This design was run with modified .lib files in place of the original ASAP7 PDK's. Gate delays, capacitances and power were changed (see the excerpt below), so these are not the results of the original ASAP7. The PDK's .lef, .gds and wire RC files are unchanged.

`src/rtl/l2_arbiter_if.sv`:
```
// Bundle of the I-cache, D-cache and shared L2 port signals around the L2 arbiter.
// The slave modport is the arbiter's view; master is the requesters/L2 side.
interface l2_arbiter_if #(
    parameter int ADDR_W = 16,
    parameter int LINE_W = 128
);
    logic              i_read;
    logic [ADDR_W-1:0] i_addr;
    logic              d_read;
    logic              d_write;
    logic [ADDR_W-1:0] d_addr;
    logic [LINE_W-1:0] d_wdata;
    logic              l2_resp;
    logic [LINE_W-1:0] l2_rdata;

    logic              l2_read;
    logic              l2_write;
    logic [ADDR_W-1:0] l2_addr;
    logic [LINE_W-1:0] l2_wdata;
    logic              i_resp;
    logic              d_resp;
    logic [LINE_W-1:0] i_rdata;
    logic [LINE_W-1:0] d_rdata;
    logic              grant_i;
    logic              grant_d;

    modport slave (
        input  i_read, i_addr, d_read, d_write, d_addr, d_wdata, l2_resp, l2_rdata,
        output l2_read, l2_write, l2_addr, l2_wdata, i_resp, d_resp,
               i_rdata, d_rdata, grant_i, grant_d
    );

    modport master (
        output i_read, i_addr, d_read, d_write, d_addr, d_wdata, l2_resp, l2_rdata,
        input  l2_read, l2_write, l2_addr, l2_wdata, i_resp, d_resp,
               i_rdata, d_rdata, grant_i, grant_d
    );
endinterface

```
`src/rtl/l2_arbiter.sv`:
```
// Round-robin arbiter sharing one L2 port between the I-cache and D-cache miss paths.
// Grant is held for a whole L2 transaction; request/data pass through combinationally.
//
// state | meaning
// IDLE  | no owner; arbitrate requests sampled this cycle
// GNT_I | I-cache owns L2 until l2_resp or i_read drops
// GNT_D | D-cache owns L2 until l2_resp or its request drops
module l2_arbiter #(
    parameter int ADDR_W = 16,
    parameter int LINE_W = 128
) (
    input  logic         clk,
    input  logic         reset_n,
    l2_arbiter_if.slave  bus
);
    typedef enum logic [1:0] {
        IDLE  = 2'd0,
        GNT_I = 2'd1,
        GNT_D = 2'd2
    } state_t;

    state_t state, state_nxt;
    logic   last_d, last_d_nxt;   // 1: D-cache was served last
    logic   i_req, d_req;

    assign i_req = bus.i_read;
    assign d_req = bus.d_read | bus.d_write;

    always_ff @(posedge clk or negedge reset_n) begin
        if (!reset_n) begin
            state  <= IDLE;
            last_d <= 1'b0;
        end else begin
            state  <= state_nxt;
            last_d <= last_d_nxt;
        end
    end

    always_comb begin
        state_nxt    = state;
        last_d_nxt   = last_d;
        bus.l2_read  = 1'b0;
        bus.l2_write = 1'b0;
        bus.l2_addr  = '0;
        bus.l2_wdata = '0;
        bus.i_resp   = 1'b0;
        bus.d_resp   = 1'b0;
        bus.i_rdata  = '0;
        bus.d_rdata  = '0;
        bus.grant_i  = 1'b0;
        bus.grant_d  = 1'b0;

        case (state)
            IDLE: begin
                // Ties go to whichever side was not served last.
                if (i_req && d_req)
                    state_nxt = last_d ? GNT_I : GNT_D;
                else if (i_req)
                    state_nxt = GNT_I;
                else if (d_req)
                    state_nxt = GNT_D;
            end

            GNT_I: begin
                bus.grant_i = 1'b1;
                bus.l2_read = bus.i_read;
                bus.l2_addr = bus.i_addr;
                bus.i_resp  = bus.l2_resp;
                bus.i_rdata = bus.l2_rdata;
                if (bus.l2_resp) begin
                    state_nxt  = IDLE;
                    last_d_nxt = 1'b0;
                end else if (!i_req) begin
                    state_nxt  = IDLE;
                end
            end

            GNT_D: begin
                bus.grant_d  = 1'b1;
                bus.l2_read  = bus.d_read;
                bus.l2_write = bus.d_write;
                bus.l2_addr  = bus.d_addr;
                bus.l2_wdata = bus.d_wdata;
                bus.d_resp   = bus.l2_resp;
                bus.d_rdata  = bus.l2_rdata;
                if (bus.l2_resp) begin
                    state_nxt  = IDLE;
                    last_d_nxt = 1'b1;
                end else if (!d_req) begin
                    state_nxt  = IDLE;
                end
            end

            default: state_nxt = IDLE;
        endcase
    end
endmodule

```
`src/flat_wrapper.sv`:
```
// flat-port wrapper written by rule: the top's interface ports become plain ports
module l2_arbiter_flat 
#(
    parameter int ADDR_W = 16,
    parameter int LINE_W = 128
)
  (clk, reset_n, bus_i_read, bus_i_addr, bus_d_read, bus_d_write, bus_d_addr, bus_d_wdata, bus_l2_resp, bus_l2_rdata, bus_l2_read, bus_l2_write, bus_l2_addr, bus_l2_wdata, bus_i_resp, bus_d_resp, bus_i_rdata, bus_d_rdata, bus_grant_i, bus_grant_d);
  l2_arbiter_if #(.ADDR_W(ADDR_W), .LINE_W(LINE_W)) bus_i ();
  input  logic clk;
  input  logic reset_n;
  input wire logic [$bits(bus_i.i_read)-1:0] bus_i_read;
  input wire logic [$bits(bus_i.i_addr)-1:0] bus_i_addr;
  input wire logic [$bits(bus_i.d_read)-1:0] bus_d_read;
  input wire logic [$bits(bus_i.d_write)-1:0] bus_d_write;
  input wire logic [$bits(bus_i.d_addr)-1:0] bus_d_addr;
  input wire logic [$bits(bus_i.d_wdata)-1:0] bus_d_wdata;
  input wire logic [$bits(bus_i.l2_resp)-1:0] bus_l2_resp;
  input wire logic [$bits(bus_i.l2_rdata)-1:0] bus_l2_rdata;
  output wire logic [$bits(bus_i.l2_read)-1:0] bus_l2_read;
  output wire logic [$bits(bus_i.l2_write)-1:0] bus_l2_write;
  output wire logic [$bits(bus_i.l2_addr)-1:0] bus_l2_addr;
  output wire logic [$bits(bus_i.l2_wdata)-1:0] bus_l2_wdata;
  output wire logic [$bits(bus_i.i_resp)-1:0] bus_i_resp;
  output wire logic [$bits(bus_i.d_resp)-1:0] bus_d_resp;
  output wire logic [$bits(bus_i.i_rdata)-1:0] bus_i_rdata;
  output wire logic [$bits(bus_i.d_rdata)-1:0] bus_d_rdata;
  output wire logic [$bits(bus_i.grant_i)-1:0] bus_grant_i;
  output wire logic [$bits(bus_i.grant_d)-1:0] bus_grant_d;
  assign bus_i.i_read = bus_i_read;
  assign bus_i.i_addr = bus_i_addr;
  assign bus_i.d_read = bus_d_read;
  assign bus_i.d_write = bus_d_write;
  assign bus_i.d_addr = bus_d_addr;
  assign bus_i.d_wdata = bus_d_wdata;
  assign bus_i.l2_resp = bus_l2_resp;
  assign bus_i.l2_rdata = bus_l2_rdata;
  assign bus_l2_read = bus_i.l2_read;
  assign bus_l2_write = bus_i.l2_write;
  assign bus_l2_addr = bus_i.l2_addr;
  assign bus_l2_wdata = bus_i.l2_wdata;
  assign bus_i_resp = bus_i.i_resp;
  assign bus_d_resp = bus_i.d_resp;
  assign bus_i_rdata = bus_i.i_rdata;
  assign bus_d_rdata = bus_i.d_rdata;
  assign bus_grant_i = bus_i.grant_i;
  assign bus_grant_d = bus_i.grant_d;
  l2_arbiter #(.ADDR_W(ADDR_W), .LINE_W(LINE_W)) u_core (.clk(clk), .reset_n(reset_n), .bus(bus_i));
endmodule
```
`config.mk`:
```
export PLATFORM = asap7
export DESIGN_NAME = l2_arbiter_flat
export DESIGN_NICKNAME = d
export VERILOG_FILES = /design/src/rtl/l2_arbiter_if.sv /design/src/rtl/l2_arbiter.sv /design/src/flat_wrapper.sv
export SDC_FILE = /design/constraint.sdc
export NUM_CORES = 1
export LEC_CHECK = 0
export BUFFER_PORTS_ARGS = -buffer_cell BUFx3_ASAP7_75t_R
export CAP_MARGIN = 20
export CORE_AREA = 1 1 22.9 23.1
export CORNER = TC
export DETAILED_ROUTE_END_ITERATION = 10
export DIE_AREA = 0 0 23.9 24.1
export SYNTH_ARGS = -nofsm -noshare
export SYNTH_HDL_FRONTEND = slang
export SYNTH_SLANG_ARGS = --single-unit
export TC_NLDM_LIB_FILES = /design/modified/asap7sc7p5t_AO_RVT_TT_nldm_211120.lib /design/modified/asap7sc7p5t_INVBUF_RVT_TT_nldm_220122.lib /design/modified/asap7sc7p5t_OA_RVT_TT_nldm_211120.lib /design/modified/asap7sc7p5t_SIMPLE_RVT_TT_nldm_211120.lib /design/modified/asap7sc7p5t_SEQ_RVT_TT_nldm_220123.lib
```
`constraint.sdc`:
```
# times in ps, capacitances in fF
create_clock -name clk -period 220 [get_ports clk]
set_input_delay 11 -clock clk [delete_from_list [all_inputs] [get_ports clk]]
set_output_delay 11 -clock clk [all_outputs]
set_load 2 [all_outputs]
```
`asap7_excerpts/config.mk`:
```
# From asap7/config.mk (excerpt)
# A value set with ?= is a default, which the design's own settings replace.
export DONT_USE_CELLS          = *x1p*_ASAP7* *xp*_ASAP7*
export DONT_USE_CELLS          += SDF* ICG*
export MIN_ROUTING_LAYER       ?= M2
export MIN_CLK_ROUTING_LAYER   ?= M4
export MAX_ROUTING_LAYER       ?= M7
```
`asap7_excerpts/tech.lef`:
```
# From asap7/lef/asap7_tech_1x_201209.lef (excerpt)
LAYER M1
  TYPE ROUTING ;
  DIRECTION VERTICAL ;
  PITCH 0.036 ;
  WIDTH 0.018 ;
END M1
LAYER M2
  TYPE ROUTING ;
  DIRECTION HORIZONTAL ;
  WIDTH 0.018 ;
  PITCH 0.045 0.036 ;
END M2
LAYER M3
  TYPE ROUTING ;
  DIRECTION VERTICAL ;
  PITCH 0.036 ;
  WIDTH 0.018 ;
END M3
LAYER M4
  TYPE ROUTING ;
  DIRECTION HORIZONTAL ;
  PITCH 0.048 ;
  WIDTH 0.024 ;
END M4
LAYER M5
  TYPE ROUTING ;
  DIRECTION VERTICAL ;
  PITCH 0.048 ;
  WIDTH 0.024 ;
END M5
LAYER M6
  TYPE ROUTING ;
  DIRECTION HORIZONTAL ;
  PITCH 0.064 ;
  WIDTH 0.032 ;
END M6
LAYER M7
  TYPE ROUTING ;
  DIRECTION VERTICAL ;
  PITCH 0.064 ;
  WIDTH 0.032 ;
  TYPE ROUTING ;
  DIRECTION VERTICAL ;
END M7
# From asap7/lef/asap7sc7p5t_28_R_1x_220121a.lef (excerpt)
SITE asap7sc7p5t
  CLASS CORE ;
  SIZE 0.054 BY 0.270 ;
END asap7sc7p5t
```
`asap7_excerpts/setRC.tcl`:
```
# From asap7/setRC.tcl (excerpt)
# Resistance in kohm and capacitance in fF, per um of wire. Final timing uses extracted values instead.
set_layer_rc -layer M2 -resistance 4.62311E-02 -capacitance 1.84542E-01
set_layer_rc -layer M3 -resistance 3.63251E-02 -capacitance 1.53955E-01
set_layer_rc -layer M4 -resistance 2.03083E-02 -capacitance 1.89434E-01
set_layer_rc -layer M5 -resistance 1.93005E-02 -capacitance 1.71593E-01
set_layer_rc -layer M6 -resistance 1.18619E-02 -capacitance 1.76146E-01
set_layer_rc -layer M7 -resistance 1.25311E-02 -capacitance 1.47030E-01
set_wire_rc -signal -resistance 3.23151E-02 -capacitance 1.73323E-01
set_wire_rc -clock -resistance 5.13971E-02 -capacitance 1.44549E-01
```
`asap7_excerpts/modified/cells.lib`:
```
/* modified .lib: these are not the original PDK's values */
/* An excerpt, not the whole library; the values are the modified ones that the flow read. It holds,
   for a selection of cell families, the type with the most total area after synthesis (run 1). Some
   cells of the worst setup path after layout (run 1) are included. Some of that path's arcs have
   their delay table, with only the index points near the path's slews and loads. The other tables
   are samples, cut to their first index points. Units and nominal conditions, the same in each
   file, are given once. Other cells, attributes and tables are omitted. */
/* /design/modified/asap7sc7p5t_AO_RVT_TT_nldm_211120.lib (modified) */
library (asap7sc7p5t_AO_RVT_TT_nldm_211120) {
  delay_model : table_lookup;
  capacitive_load_unit (1,ff);
  leakage_power_unit : "1pW";
  time_unit : "1ps";
  voltage_unit : "1V";
  input_threshold_pct_fall : 50;
  input_threshold_pct_rise : 50;
  nom_voltage : 0.7;
  output_threshold_pct_fall : 50;
  output_threshold_pct_rise : 50;
  slew_lower_threshold_pct_fall : 10;
  slew_lower_threshold_pct_rise : 10;
  slew_upper_threshold_pct_fall : 90;
  slew_upper_threshold_pct_rise : 90;
  lu_table_template (delay_template_7x7_x1) {
    variable_1 : input_net_transition;
    variable_2 : total_output_net_capacitance;
  }
  power_lut_template (power_template_7x7_x1) {
    variable_1 : input_transition_time;
    variable_2 : total_output_net_capacitance;
  }
  cell (AO22x2_ASAP7_75t_R) {
    area : 0.1458;
    leakage_power () {
      value : 207.044;
    }
    pin (Y) {
      direction : output;
      function : "(A1 * A2) + (B1 * B2)";
      timing () {
        related_pin : "A1";
        timing_sense : positive_unate;
        timing_type : combinational;
        cell_rise (delay_template_7x7_x1) {
          index_1 ("5, 10");
          index_2 ("1.44, 2.88");
          values ( \
            "27.977, 32.7943", \
            "29.4773, 34.2903" \
          );
        }
      }
      internal_power () {
        related_pin : "B2";
        when : "(!A1 * !A2 * B1)";
        rise_power (power_template_7x7_x1) {
          index_1 ("5, 10, 20");
          index_2 ("1.44, 2.88");
          values ( \
            "0.211585, 0.221925", \
            "0.206651, 0.21629", \
            "0.195224, 0.204644" \
          );
        }
      }
    }
    pin (A1) {
      direction : input;
      capacitance : 0.382646;
    }
    pin (A2) {
      direction : input;
      capacitance : 0.419009;
    }
    pin (B1) {
      direction : input;
      capacitance : 0.409582;
    }
    pin (B2) {
      direction : input;
      capacitance : 0.438668;
    }
  }
}
/* /design/modified/asap7sc7p5t_INVBUF_RVT_TT_nldm_220122.lib (modified) */
library (asap7sc7p5t_INVBUF_RVT_TT_nldm_211120) {
  lu_table_template (delay_template_7x7_x1) {
    variable_1 : input_net_transition;
    variable_2 : total_output_net_capacitance;
  }
  power_lut_template (power_template_7x7_x1) {
    variable_1 : input_transition_time;
    variable_2 : total_output_net_capacitance;
  }
  cell (BUFx12f_ASAP7_75t_R) {
    area : 0.26244;
    pin (Y) {
      direction : output;
      function : "A";
      timing () {
        related_pin : "A";
        timing_sense : positive_unate;
        timing_type : combinational;
        cell_rise (delay_template_7x7_x1) {
          index_1 ("10, 20, 40, 80, 160");
          index_2 ("5.76, 11.52, 23.04");
          values ( \
            "21.5405, 24.8247, 30.5416", \
            "25.6464, 28.9149, 34.6358", \
            "31.8287, 35.182, 41.0187", \
            "40.3262, 43.8193, 49.7001", \
            "51.5365, 55.3484, 61.5456" \
          );
        }
      }
    }
    pin (A) {
      direction : input;
      capacitance : 2.01488;
    }
  }
  cell (BUFx3_ASAP7_75t_R) {
    area : 0.08748;
    leakage_power () {
      value : 173.941;
    }
    pin (Y) {
      direction : output;
      function : "A";
      timing () {
        related_pin : "A";
        timing_sense : positive_unate;
        timing_type : combinational;
        cell_rise (delay_template_7x7_x1) {
          index_1 ("20, 40");
          index_2 ("1.44, 2.88");
          values ( \
            "25.9071, 28.9187", \
            "32.5464, 35.6476" \
          );
        }
      }
      internal_power () {
        related_pin : "A";
        rise_power (power_template_7x7_x1) {
          index_1 ("5, 10");
          index_2 ("1.44, 2.88, 5.76");
          values ( \
            "0.267995, 0.279208, 0.291273", \
            "0.263559, 0.273743, 0.285706" \
          );
        }
      }
    }
    pin (A) {
      direction : input;
      capacitance : 0.541447;
    }
  }
  cell (BUFx6f_ASAP7_75t_R) {
    area : 0.1458;
    pin (Y) {
      direction : output;
      function : "A";
      timing () {
        related_pin : "A";
        timing_sense : positive_unate;
        timing_type : combinational;
        cell_rise (delay_template_7x7_x1) {
          index_1 ("20, 40, 80");
          index_2 ("2.88, 5.76");
          values ( \
            "25.0514, 28.1079", \
            "31.3821, 34.5322", \
            "40.0143, 43.3122" \
          );
        }
      }
    }
    pin (A) {
      direction : input;
      capacitance : 1.03447;
    }
  }
  cell (INVx4_ASAP7_75t_R) {
    area : 0.08748;
    leakage_power () {
      value : 200.542;
    }
    pin (Y) {
      direction : output;
      function : "!A";
      timing () {
        related_pin : "A";
        timing_sense : negative_unate;
        timing_type : combinational;
        cell_rise (delay_template_7x7_x1) {
          index_1 ("5, 10");
          index_2 ("2.88, 5.76, 11.52");
          values ( \
            "6.75065, 9.77692, 15.7793", \
            "8.62262, 11.6417, 17.5601" \
          );
        }
      }
    }
    pin (A) {
      direction : input;
      capacitance : 2.03271;
    }
  }
}
/* /design/modified/asap7sc7p5t_OA_RVT_TT_nldm_211120.lib (modified) */
library (asap7sc7p5t_OA_RVT_TT_nldm_211120) {
  lu_table_template (delay_template_7x7_x1) {
    variable_1 : input_net_transition;
    variable_2 : total_output_net_capacitance;
  }
  cell (OA222x2_ASAP7_75t_R) {
    area : 0.17496;
    leakage_power () {
      value : 218.937;
    }
    pin (Y) {
      direction : output;
      function : "(A1 * B1 * C1) + (A1 * B1 * C2) + (A1 * B2 * C1) + (A1 * B2 * C2) + (A2 * B1 * C1) + (A2 * B1 * C2) + (A2 * B2 * C1) + (A2 * B2 * C2)";
      timing () {
        related_pin : "A1";
        timing_sense : positive_unate;
        timing_type : combinational;
        cell_rise (delay_template_7x7_x1) {
          index_1 ("5, 10, 20");
          index_2 ("1.44, 2.88, 5.76");
          values ( \
            "29.9413, 34.0554, 40.8073", \
            "31.1763, 35.2974, 42.0421", \
            "33.7896, 37.9077, 44.636" \
          );
        }
      }
    }
    pin (A1) {
      direction : input;
      capacitance : 0.50071;
    }
    pin (A2) {
      direction : input;
      capacitance : 0.463615;
    }
    pin (B1) {
      direction : input;
      capacitance : 0.462907;
    }
    pin (B2) {
      direction : input;
      capacitance : 0.424075;
    }
    pin (C1) {
      direction : input;
      capacitance : 0.46621;
    }
    pin (C2) {
      direction : input;
      capacitance : 0.437909;
    }
  }
}
/* /design/modified/asap7sc7p5t_SIMPLE_RVT_TT_nldm_211120.lib (modified) */
library (asap7sc7p5t_SIMPLE_RVT_TT_nldm_211120) {
  lu_table_template (delay_template_7x7_x1) {
    variable_1 : input_net_transition;
    variable_2 : total_output_net_capacitance;
  }
  power_lut_template (power_template_7x7_x1) {
    variable_1 : input_transition_time;
    variable_2 : total_output_net_capacitance;
  }
  cell (AND3x1_ASAP7_75t_R) {
    area : 0.08748;
    leakage_power () {
      value : 122.927;
    }
    pin (Y) {
      direction : output;
      function : "(A * B * C)";
      timing () {
        related_pin : "A";
        timing_sense : positive_unate;
        timing_type : combinational;
        cell_rise (delay_template_7x7_x1) {
          index_1 ("5, 10, 20, 40");
          index_2 ("0.72, 1.44, 2.88");
          values ( \
            "24.0935, 28.2542, 35.3696", \
            "25.5189, 29.7316, 36.7653", \
            "28.6716, 32.7632, 39.8662", \
            "34.0318, 38.2462, 45.4392" \
          );
        }
      }
      internal_power () {
        related_pin : "C";
        rise_power (power_template_7x7_x1) {
          index_1 ("5, 10, 20");
          index_2 ("0.72, 1.44");
          values ( \
            "0.0624974, 0.0652236", \
            "0.0604422, 0.0630435", \
            "0.0574124, 0.0597725" \
          );
        }
      }
    }
    pin (A) {
      direction : input;
      capacitance : 0.55437;
    }
    pin (B) {
      direction : input;
      capacitance : 0.519834;
    }
    pin (C) {
      direction : input;
      capacitance : 0.519153;
    }
  }
  cell (NAND2x1_ASAP7_75t_R) {
    area : 0.08748;
    leakage_power () {
      value : 74.8131;
    }
    pin (Y) {
      direction : output;
      function : "(!A) + (!B)";
      timing () {
        related_pin : "A";
        timing_sense : negative_unate;
        timing_type : combinational;
        cell_rise (delay_template_7x7_x1) {
          index_1 ("5, 10");
          index_2 ("0.72, 1.44");
          values ( \
            "11.4148, 14.6754", \
            "13.3018, 16.6694" \
          );
        }
      }
    }
    pin (A) {
      direction : input;
      capacitance : 0.861459;
    }
    pin (B) {
      direction : input;
      capacitance : 0.861588;
    }
  }
  cell (TIEHIx1_ASAP7_75t_R) {
    area : 0.04374;
    leakage_power () {
      value : 1.13988;
    }
    pin (H) {
      direction : output;
      function : "1";
    }
  }
}
/* /design/modified/asap7sc7p5t_SEQ_RVT_TT_nldm_220123.lib (modified) */
library (asap7sc7p5t_SEQ_RVT_TT_nldm_220123) {
  lu_table_template (delay_template_7x7) {
    variable_1 : input_net_transition;
    variable_2 : total_output_net_capacitance;
  }
  cell (DFFASRHQNx1_ASAP7_75t_R) {
    area : 0.37908;
    leakage_power () {
      value : 288.555;
    }
    pin (QN) {
      direction : output;
      function : "IQN";
      timing () {
        related_pin : "CLK";
        timing_sense : non_unate;
        timing_type : rising_edge;
        cell_rise (delay_template_7x7) {
          index_1 ("10, 20");
          index_2 ("1.44, 2.88, 5.76");
          values ( \
            "45.9745, 52.717, 63.8623", \
            "48.639, 55.3742, 66.5156" \
          );
        }
      }
    }
    pin (CLK) {
      direction : input;
      capacitance : 0.481415;
    }
    pin (D) {
      direction : input;
      capacitance : 0.584146;
    }
    pin (RESETN) {
      direction : input;
      capacitance : 0.769382;
    }
    pin (SETN) {
      direction : input;
      capacitance : 1.12263;
    }
    ff (IQN,IQNN) {
      clear : "!SETN";
      clocked_on : "CLK";
      next_state : "!D";
      preset : "!RESETN";
    }
  }
}
```
# results with the modified .lib
# ---- Use of the excerpt's cells after synthesis (run 1)
# cell_type count total_area_um2
set synth_cells_by_type {}
lappend synth_cells_by_type {AND3x1 387 33.855}
lappend synth_cells_by_type {BUFx3 46 4.024}
lappend synth_cells_by_type {BUFx6f 15 2.187}
lappend synth_cells_by_type {AO22x2 9 1.312}
lappend synth_cells_by_type {DFFASRHQNx1 3 1.137}
lappend synth_cells_by_type {BUFx12f 2 0.525}
lappend synth_cells_by_type {OA222x2 1 0.175}
lappend synth_cells_by_type {INVx4 1 0.087}
lappend synth_cells_by_type {NAND2x1 1 0.087}
lappend synth_cells_by_type {TIEHIx1 1 0.044}
lappend synth_cells_by_type {{types not in the excerpt (12)} 60 5.642}
lappend synth_cells_by_type {{all cells} 526 49.076}

# ---- Slew, load and delay along the final worst setup path (run 1)
# Extracted parasitics: loads include the wires, and delays are computed at the effective capacitance, not at the whole load.
dict set report layout_launch {
  path_type {reg-to-output}
  launch_clk_at_ps 52.0
}
# cell_type arc edges wire_delay_in_ps input_slew_ps fanout output_load_fF cell_delay_ps
set layout_path_arcs {}
lappend layout_path_arcs {DFFASRHQNx1 {CLK to QN} {rise to rise} 0.0 11.1 3 2.74 52.3}
lappend layout_path_arcs {BUFx6f {A to Y} {rise to rise} 0.2 30.3 2 4.22 29.6}
lappend layout_path_arcs {BUFx12f {A to Y} {rise to rise} 0.4 14.4 9 18.35 25.3}
lappend layout_path_arcs {BUFx12f {A to Y} {rise to rise} 10.9 43.1 8 7.22 32.4}
lappend layout_path_arcs {AND3x1 {A to Y} {rise to rise} 3.3 18.4 1 1.74 33.7}
lappend layout_path_arcs {BUFx3 {A to Y} {rise to rise} 0.3 24.4 1 2.38 29.2}
dict set report layout_path_end {
  arrival_time_ps 269.7
  required_time_ps 209.0
  slack_ps -60.7
}

# results with the modified .lib
==> out/results.tsv, run 1 <==
metric	value	unit
Ports	700	
leakage dissipation	142	nW
Syn Std Cell Area	49.1	µm²
unrepaired setup endpoints after global routing	yes	
global-route wire length before repair	5.20	mm
H-tree levels	1	
cts bufs inserted	3	
core area	478	µm²
Core Rows	81	
CTS tree	done	
post-DR vias/cell	6.63	
fillcell total	2071	
min cycle time layout	281	ps
share of cells above drive strength 1	0.672	
CP max stage delay	52	ps
failing checks	setup timing	
share of the clock period used by the worst path	1.28	
post-route cell area	121	µm²
Most common cell on crit path	BUFx12f	
most used flip-flop cell after synthesis	DFFASRHQNx1	
WL/cell	2.96	µm
outcome	complete, but fails checks	
# clock sinks	3	
final WL	4.05	mm
Post-synth top cells	387 x AND3x1, 46 x BUFx3, 32 x BUFx2, 15 x BUFx6f, 10 x BUFx4f	
setup slack, reg-to-reg	-10	ps
die width	23.9	µm
pre-CTS WS	-19.0	ps
WS Path Type	flip-flop to primary output	
# diodes	0	
Max-Cap Viols	0	
Area Overhead vs Synth	146	%
pwr/cell area	22600	nW/µm²
Detail Route Antenna Nets	0	
synthesized instance count	526	
final hold viol count	0	
synth top area cells	AND3x1 69%, BUFx3 8.2%, BUFx2 4.8%	
initial DRC count	185	
gr usage total	0.0724	
DR DRC count	0	
detailed-route via count	9053	
Final Util	0.253	
die span in y	24.1	µm
CP Buf/Inv Count	4	
Post-synth ARST share	1.00	
Synth cell types	22	
crit-path cells	BUFx6f, BUFx12f, BUFx12f, AND3x1, BUFx3	
Syn. warnings	1	
Data arrival, critical path	270	ps
Critical Path Sink Type	primary output	
Port Buffers	699	
clock transition at the registers of the reported paths	11	ps
Synth area leader	AND3x1	
1st-pass router iterations	4	
most instantiated library cell after synthesis	AND3x1	
Fmax	3560	MHz
vias in the first global route	8467	
Worst Setup Start Kind	flip-flop	
Initial Utilization	0.103	
worst setup margin	-60.7	ps
nets	1498	
DPL Wire Length	3.25	mm
Avg Inst Size Synth	0.0933	µm²
final setup violation count	407	
worst-path cell with the longest stage delay	DFFASRHQNx1	
total gr overflow	0	
largest net degree at the start of global routing	35	
placed cell areas	111	µm²
worst vdd ir	9490	µV
worst skew pair latency	52	ps
CP Max Fanout	9	
Top delay family on crit path	buffers and inverters	
routability cong.	0.654	
sequential-to-total area share from yosys stat	0.0232	
count of final max-slew check failures	0	
die area	576	µm²
synthesis-stage register bit count	3	
clock buffer depth	2	
Tightest Pin Transition	64.6	ps
critical path required time	209	ps
relative slew slack	0.798	
Hold Crit Class	input pin to asynchronous set/reset pin	
Root Buffer Master	BUFx8	
top-area cell type share of the netlist area	0.690	
clk_skew	0.631	ps
==> logic make-up (layout without fill, tap and decap cells) <==
family / Yosys count / in the layout / share of synthesized area
simple gates: 391 / 394 / 0.699
buf+inv: 108 / 780 / 0.213
other cells: 1 / 3 / 0.000891
compound gates: 23 / 23 / 0.0639
flops: 3 / 3 / 0.0232
==> per-stage QoR <==
| step | cells | total power [mW] | hold WS [ps] | setup TNS (ps) |
|---|---|---|---|---|
| after CTS | 1346 | 2.49 | 1.51 | -19808 |
| after floorplan | 528 | 1.37 | -5.72 | 0 |
| after global placement | 1330 | 2.31 | 12.7 | -1552 |
| after global routing | 1365 | 2.83 | 2.83 | -23343 |
| final | 1365 | 2.73 | 0.704 | -19929 |
| after detailed placement | 1330 | 2.31 | 12.6 | -1564 |
==> area by class of cell <==
cell class	count	area, µm²	area share
tap	162	4.72	0.0391
inverter	3	0.248	0.00205
timing repair buffer	770	75.4	0.623
sequential	3	1.14	0.00940
tie	3	0.131	0.00109
clock buffer	4	0.627	0.00518
multi-input combinational	417	38.3	0.317
timing repair inverter	3	0.321	0.00265
==> tightest hold or removal path: stages <==
cell and delay, ps:
BUFx2 18, BUFx3 20, BUFx2 26
==> per-layer routing <==
layer  wire length [µm]  track usage
M7                    0            0
M6                    0            0
M5                  393       0.0422
M4                  677       0.0523
M3                 1740        0.135
M2                 1240        0.130
==> registers in the layout, summed over array words and instances, names as in the netlist <==
name / flops
u_core.state: 2
u_core.last_d: 1
==> layout by cell type, fill, tap and decap left out, drive strengths merged, types with 3 or more instances in the layout <==
| master | n |
|---|---|
| BUF | 774 |
| AND3 | 387 |
| AO22 | 17 |
| AND2 | 6 |
| INV | 6 |
| DFFASRHQN | 3 |
| TIEHI | 3 |
==> what timing repair did <==
action                                  in CTS  in global routing
cloned                                       3                 15
setup buffers                                4                  4
endpoints found under the setup margin     407                408
endpoints found under the hold margin        4                  0
resized for setup                           30                 82
hold buffers                                 5                  0
pin swaps                                    7                 19
==> path summary, 6_finish.rpt <==
check                                 from         endpoint  cells after the start
min reg2reg                  u_core.last_d    u_core.last_d                      2
min                                reset_n  u_core.state[0]                      3
max                        u_core.state[0]  bus_d_rdata[56]                      5
min in group clk                bus_d_read  u_core.state[0]                      3
max reg2reg                u_core.state[1]  u_core.state[1]                      5
max in group asynchronous          reset_n  u_core.state[1]                      3
==> power breakdown <==
group          internal (mW)  total [mW]  switching [mW]  leakage, nW
logic                   1.37        2.64            1.27          140
registers             0.0221      0.0312         0.00911        0.517
clock network         0.0525      0.0617         0.00920        0.710
Note: power is estimated with default switching activity, not from simulation.
==> run 2, diff against run 1 <==
- PLACE_DENSITY: not set -> 0.35
# results with the modified .lib
==> run 2 against run 1 <==
Net effect: the run still ends with setup timing unresolved; count of clock-buffer cells in the layout unchanged; setup slack got worse by 0.74 ps; largest power group unchanged; utilization increased by 1.5 points.
==> out/results.tsv, run 2 (synthesis results as in run 1) <==
metric	value	unit
outcome	complete, but fails checks	
failing checks	setup timing	
final hold viol count	0	
Comb pwr share	0.970	
cts bufs inserted	3	
routed length on M4	845	µm
total gr overflow	0	
initial DRC count	132	
Psw	1.38	mW
Internal	1.68	mW
WS Path Type	flip-flop to primary output	
Data arrival, critical path	270	ps
Top reg by flops	u_core.state	
die area	576	µm²
routability cong.	0.623	
share of the clock period used by the worst path	1.28	
Clk pwr share	0.020	
hold slack	0.507	ps
DPL Wire Length	3.63	mm
RR Startpoint	u_core.state[1]	
clk_skew	0.606	ps
DR DRC count	0	
detailed-route via count	9197	
pre-CTS WS	-10.1	ps
# diodes	0	
leakage dissipation	153	nW
setup slack, reg-to-reg	-21	ps
M2 WL	1.46	mm
core area	478	µm²
max reg flops	2	
CP Max Fanout	15	
Max-Cap Viols	0	
Port Buffers	699	
pwr/cell area	23900	nW/µm²
share of cells above drive strength 1	0.679	
commonest cells after routing, fill and taps aside	695 x BUFx3, 387 x AND3x1, 51 x BUFx12f, 48 x BUFx6f, 17 x AO22x2	
RR Endpoint	u_core.state[1]	
M3 wire length	1.99	mm
worst setup margin	-61.5	ps
global-route wire length before repair	5.72	mm
Inst Count DP	1334	
die span in y	24.1	µm
Critical Path Sink Type	primary output	
switching share of power	0.451	
Ports	700	
WL/cell	3.35	µm
Seq pwr share	0.010	
CTS tree	done	
clock buffer depth	2	
Largest regs	u_core.state (2), u_core.last_d (1)	
unrepaired setup endpoints after global routing	yes	
Worst Setup Start Kind	flip-flop	
Crit. Startpoint	u_core.state[1]	
1st-pass router iterations	5	
vias in the first global route	8312	
total chip power	3.06	mW
Tightest Pin Transition	46.9	ps
# clock sinks	3	
Root Buffer Master	BUFx8	
fillcell total	2337	
Initial Utilization	0.103	
Detail Route Antenna Nets	0	
most common cell after layout, fill and taps aside	BUFx3	
post-route cell area	128	µm²
post-DR vias/cell	6.56	
non-filler cells in the finished layout	1402	
nets	1535	
critical path required time	209	ps
relative slew slack	0.853	
Core Rows	81	
largest net degree at the start of global routing	30	
placed cell areas	111	µm²
Sum Neg Setup Slack	-21596	ps
min cycle time layout	281	ps
die width	23.9	µm
Area Overhead vs Synth	161	%
final setup violation count	408	
Final Util	0.268	
gr usage total	0.0821	
worst skew pair latency	52	ps
H-tree levels	1	
clock transition at the registers of the reported paths	11	ps
final WL	4.70	mm
Hold Crit Class	input pin to asynchronous set/reset pin	
worst vdd ir	6950	µV
R2R depth	6	
Fmax	3550	MHz
count of final max-slew check failures	0	
==> run 2: changes by cell type in the layout (fill, tap and decap cells not counted), sizes merged <==
cell and delta:
INV +1, BUF +33, AND2 +3
==> run 2: how the worst max path moves through the flow <==
stage | to | slack [ps] | depth (start not counted)
6_report | bus_l2_wdata[42] | -61 | 5
5_1_grt | bus_l2_wdata[34] | -67 | 5
4_1_cts | bus_d_rdata[98] | -57 | 4
3_5_place_dp | bus_d_rdata[121] | -10 | 4
3_3_place_gp | bus_d_rdata[121] | -4 | 4
2_1_floorplan | bus_l2_addr[10] | 21 | 6
==> run 2: timing repair <==
item                       CTS  global route
setup endpoints to repair  406           408
setup buffers                6             7
pin swaps                   10            31
hold endpoints to repair     4             0
gates resized for setup     59           138
hold buffers                 4             0
gates cloned                10            37
==> run 2: cell type report <==
cell class | instances | area, µm² | area share
clock buffers | 4 | 0.627 | 0.00490
repair buffers | 803 | 82.0 | 0.641
well taps | 162 | 4.72 | 0.0369
tie cells | 3 | 0.131 | 0.00102
multi-input cells | 420 | 38.4 | 0.300
repair inverters | 4 | 0.539 | 0.00421
inverters | 3 | 0.423 | 0.00330
flip-flops and latches | 3 | 1.14 | 0.00888
==> run 2: power by group through the flow <==
stage                     Sequential (mW)  Clock, mW  Combinational (mW)
after global routing               0.0304     0.0634                3.09
after CTS                          0.0306     0.0625                2.51
after floorplan                    0.0259          0                1.34
final                              0.0300     0.0621                2.96
after global placement             0.0324          0                2.35
after detailed placement           0.0328          0                2.32
==> run 2: worst max-delay path, stage by stage (launching register included) <==
cell and delay, ps:
DFFASRHQNx1 57, BUFx6f 40, INVx11 20, BUFx6f 37, AND3x1 29, BUFx3 25
==> run 2: layer usage <==
| metal | GRT usage | vias to the layer above |
|---|---|---|
| M1 | - | 3331 |
| M6 | 0.000324 | 2 |
| M3 | 0.150 | 982 |
| M7 | 0 | - |
| M2 | 0.142 | 4514 |
| M5 | 0.0431 | 2 |
| M4 | 0.0741 | 366 |
==> run 3, diff against run 2 <==
- CTS_BUF_LIST: not set -> BUFx8_ASAP7_75t_R
# results with the modified .lib
==> run 3 against run 2 <==
Net effect: the flow still finishes with violations (setup timing); die area unchanged; first-iteration DRC count rose by 3.0%; clock power shrank 11%; maximum frequency down 0.28%; cell count unchanged; total power fell by 0.23%; count of clock-buffer cells in the layout down 1; worst hold slack worse by 0.30 ps; wire length is essentially flat; register-to-register slack barely moved; largest power group unchanged.
==> out/results.tsv, run 3 (synthesis results as in run 1) <==
metric	value	unit
post-DR vias/cell	6.51	
Ports	700	
Area Overhead vs Synth	161	%
die width	23.9	µm
cts bufs inserted	3	
clock buffer depth	2	
Root Buffer Master	BUFx8	
gr usage total	0.0821	
clock transition at the registers of the reported paths	11	ps
Most common cell on crit path	BUFx12f	
worst setup margin	-62.2	ps
total gr overflow	0	
Hold Crit Class	input pin to asynchronous set/reset pin	
final WL	4.70	mm
Final Util	0.268	
total chip power	3.05	mW
CP Max Fanout	7	
# clock sinks	3	
core area	478	µm²
Top reg by flops	u_core.state	
CTS tree	done	
unrepaired setup endpoints after global routing	yes	
detailed-route via count	9121	
pwr/cell area	23800	nW/µm²
most common cell after layout, fill and taps aside	BUFx3	
Port Buffers	699	
CP Buf/Inv Count	4	
initial DRC count	136	
leakage dissipation	152	nW
min cycle time layout	282	ps
Critical Path Sink Type	primary output	
worst-path cell with the longest stage delay	DFFASRHQNx1	
Data arrival, critical path	271	ps
# diodes	0	
share of the clock period used by the worst path	1.28	
failing checks	setup timing	
Worst Setup Start Kind	flip-flop	
clk_skew	0.710	ps
DR DRC count	0	
largest net degree at the start of global routing	30	
critical path required time	209	ps
worst vdd ir	6810	µV
Core Rows	81	
H-tree levels	1	
final hold viol count	0	
max reg flops	2	
Initial Utilization	0.103	
commonest cells after routing, fill and taps aside	695 x BUFx3, 387 x AND3x1, 51 x BUFx12f, 48 x BUFx6f, 17 x AO22x2	
WS Path Type	flip-flop to primary output	
1st-pass router iterations	4	
nets	1535	
share of cells above drive strength 1	0.678	
post-route cell area	128	µm²
crit-path cells	BUFx6f, BUFx12f, BUFx12f, AND3x1, BUFx3	
pre-CTS WS	-10.1	ps
die area	576	µm²
relative slew slack	0.860	
final setup violation count	408	
Detail Route Antenna Nets	0	
Largest regs	u_core.state (2), u_core.last_d (1)	
routability cong.	0.623	
WL/cell	3.35	µm
DPL Wire Length	3.63	mm
placed cell areas	111	µm²
worst skew pair latency	52	ps
die span in y	24.1	µm
Tightest Pin Transition	44.9	ps
Max-Cap Viols	0	
count of final max-slew check failures	0	
Top delay family on crit path	buffers and inverters	
global-route wire length before repair	5.72	mm
CP max stage delay	55	ps
Fmax	3540	MHz
vias in the first global route	8306	
outcome	complete, but fails checks	
[run 3: changes by cell type in the layout (fill, tap and decap cells not counted)]
cell	delta
BUFx4	-1
INVx1	+1
[run 3: power breakdown]
part	switching (mW)	leakage, nW	total [mW]	internal [mW]
combinational	1.36	151	2.96	1.60
clock	0.00982	0.634	0.0554	0.0455
sequential	0.00789	0.517	0.0300	0.0221
[run 3: final timing paths]
check | cells after the start | startpoint | to | slack, ps
max | 5 | u_core.state[0] | bus_l2_wdata[88] | -62
min | 3 | reset_n | u_core.last_d | 0.2
max reg2reg | 6 | u_core.state[1] | u_core.state[1] | -21
min reg2reg | 2 | u_core.last_d | u_core.last_d | 66
max in group asynchronous | 3 | reset_n | u_core.state[0] | 208
min in group clk | 3 | bus_d_read | u_core.state[1] | 16
[run 3: area by class of cell]
class | instances | area (µm²)
fillers | 2337 | 350
repair buffers | 803 | 82.0
multi-input cells | 420 | 38.4
well taps | 162 | 4.72
flip-flops and latches | 3 | 1.14
repair inverters | 4 | 0.539
clock buffers | 3 | 0.525
inverters | 3 | 0.423
tie cells | 3 | 0.131
clock inverters | 1 | 0.0437
[run 3: worst register-to-register path, stage delays in order, from the launching register on]
cell         delay [ps]
DFFASRHQNx1          57
BUFx6f               40
BUFx12f              30
BUFx3                27
NAND2x1              18
OA222x2              34
AND2x2               22
[run 3: routing by layer]
metal / share of wire / track usage / up-vias / wire (µm)
M3: 0.42 / 0.150 / 947 / 1990
M7: 0 / 0 / - / 0
M4: 0.18 / 0.0741 / 360 / 840
M6: 0 / 0.000324 / 2 / 0
M1: - / - / 3331 / -
M5: 0.086 / 0.0431 / 2 / 405
M2: 0.31 / 0.142 / 4479 / 1460
[run 3: repair_timing]
| item | 4_1_cts | 5_1_grt |
|---|---|---|
| cloned | 10 | 37 |
| setup buffers | 6 | 7 |
| pin swaps | 10 | 31 |
| resized for setup | 59 | 138 |
| setup endpoints to repair | 406 | 408 |
| hold buffers | 4 | 0 |
| hold endpoints to repair | 4 | 0 |
[run 3: metrics by stage]
stage	hold WS, ps	std cells	setup TNS, ps
final	0.209	1402	-21484
after CTS	1.28	1358	-19892
after global routing	2.87	1402	-24056
after global placement	12.6	1334	-95.6
after floorplan	-5.72	528	0
after detailed placement	12.4	1334	-356
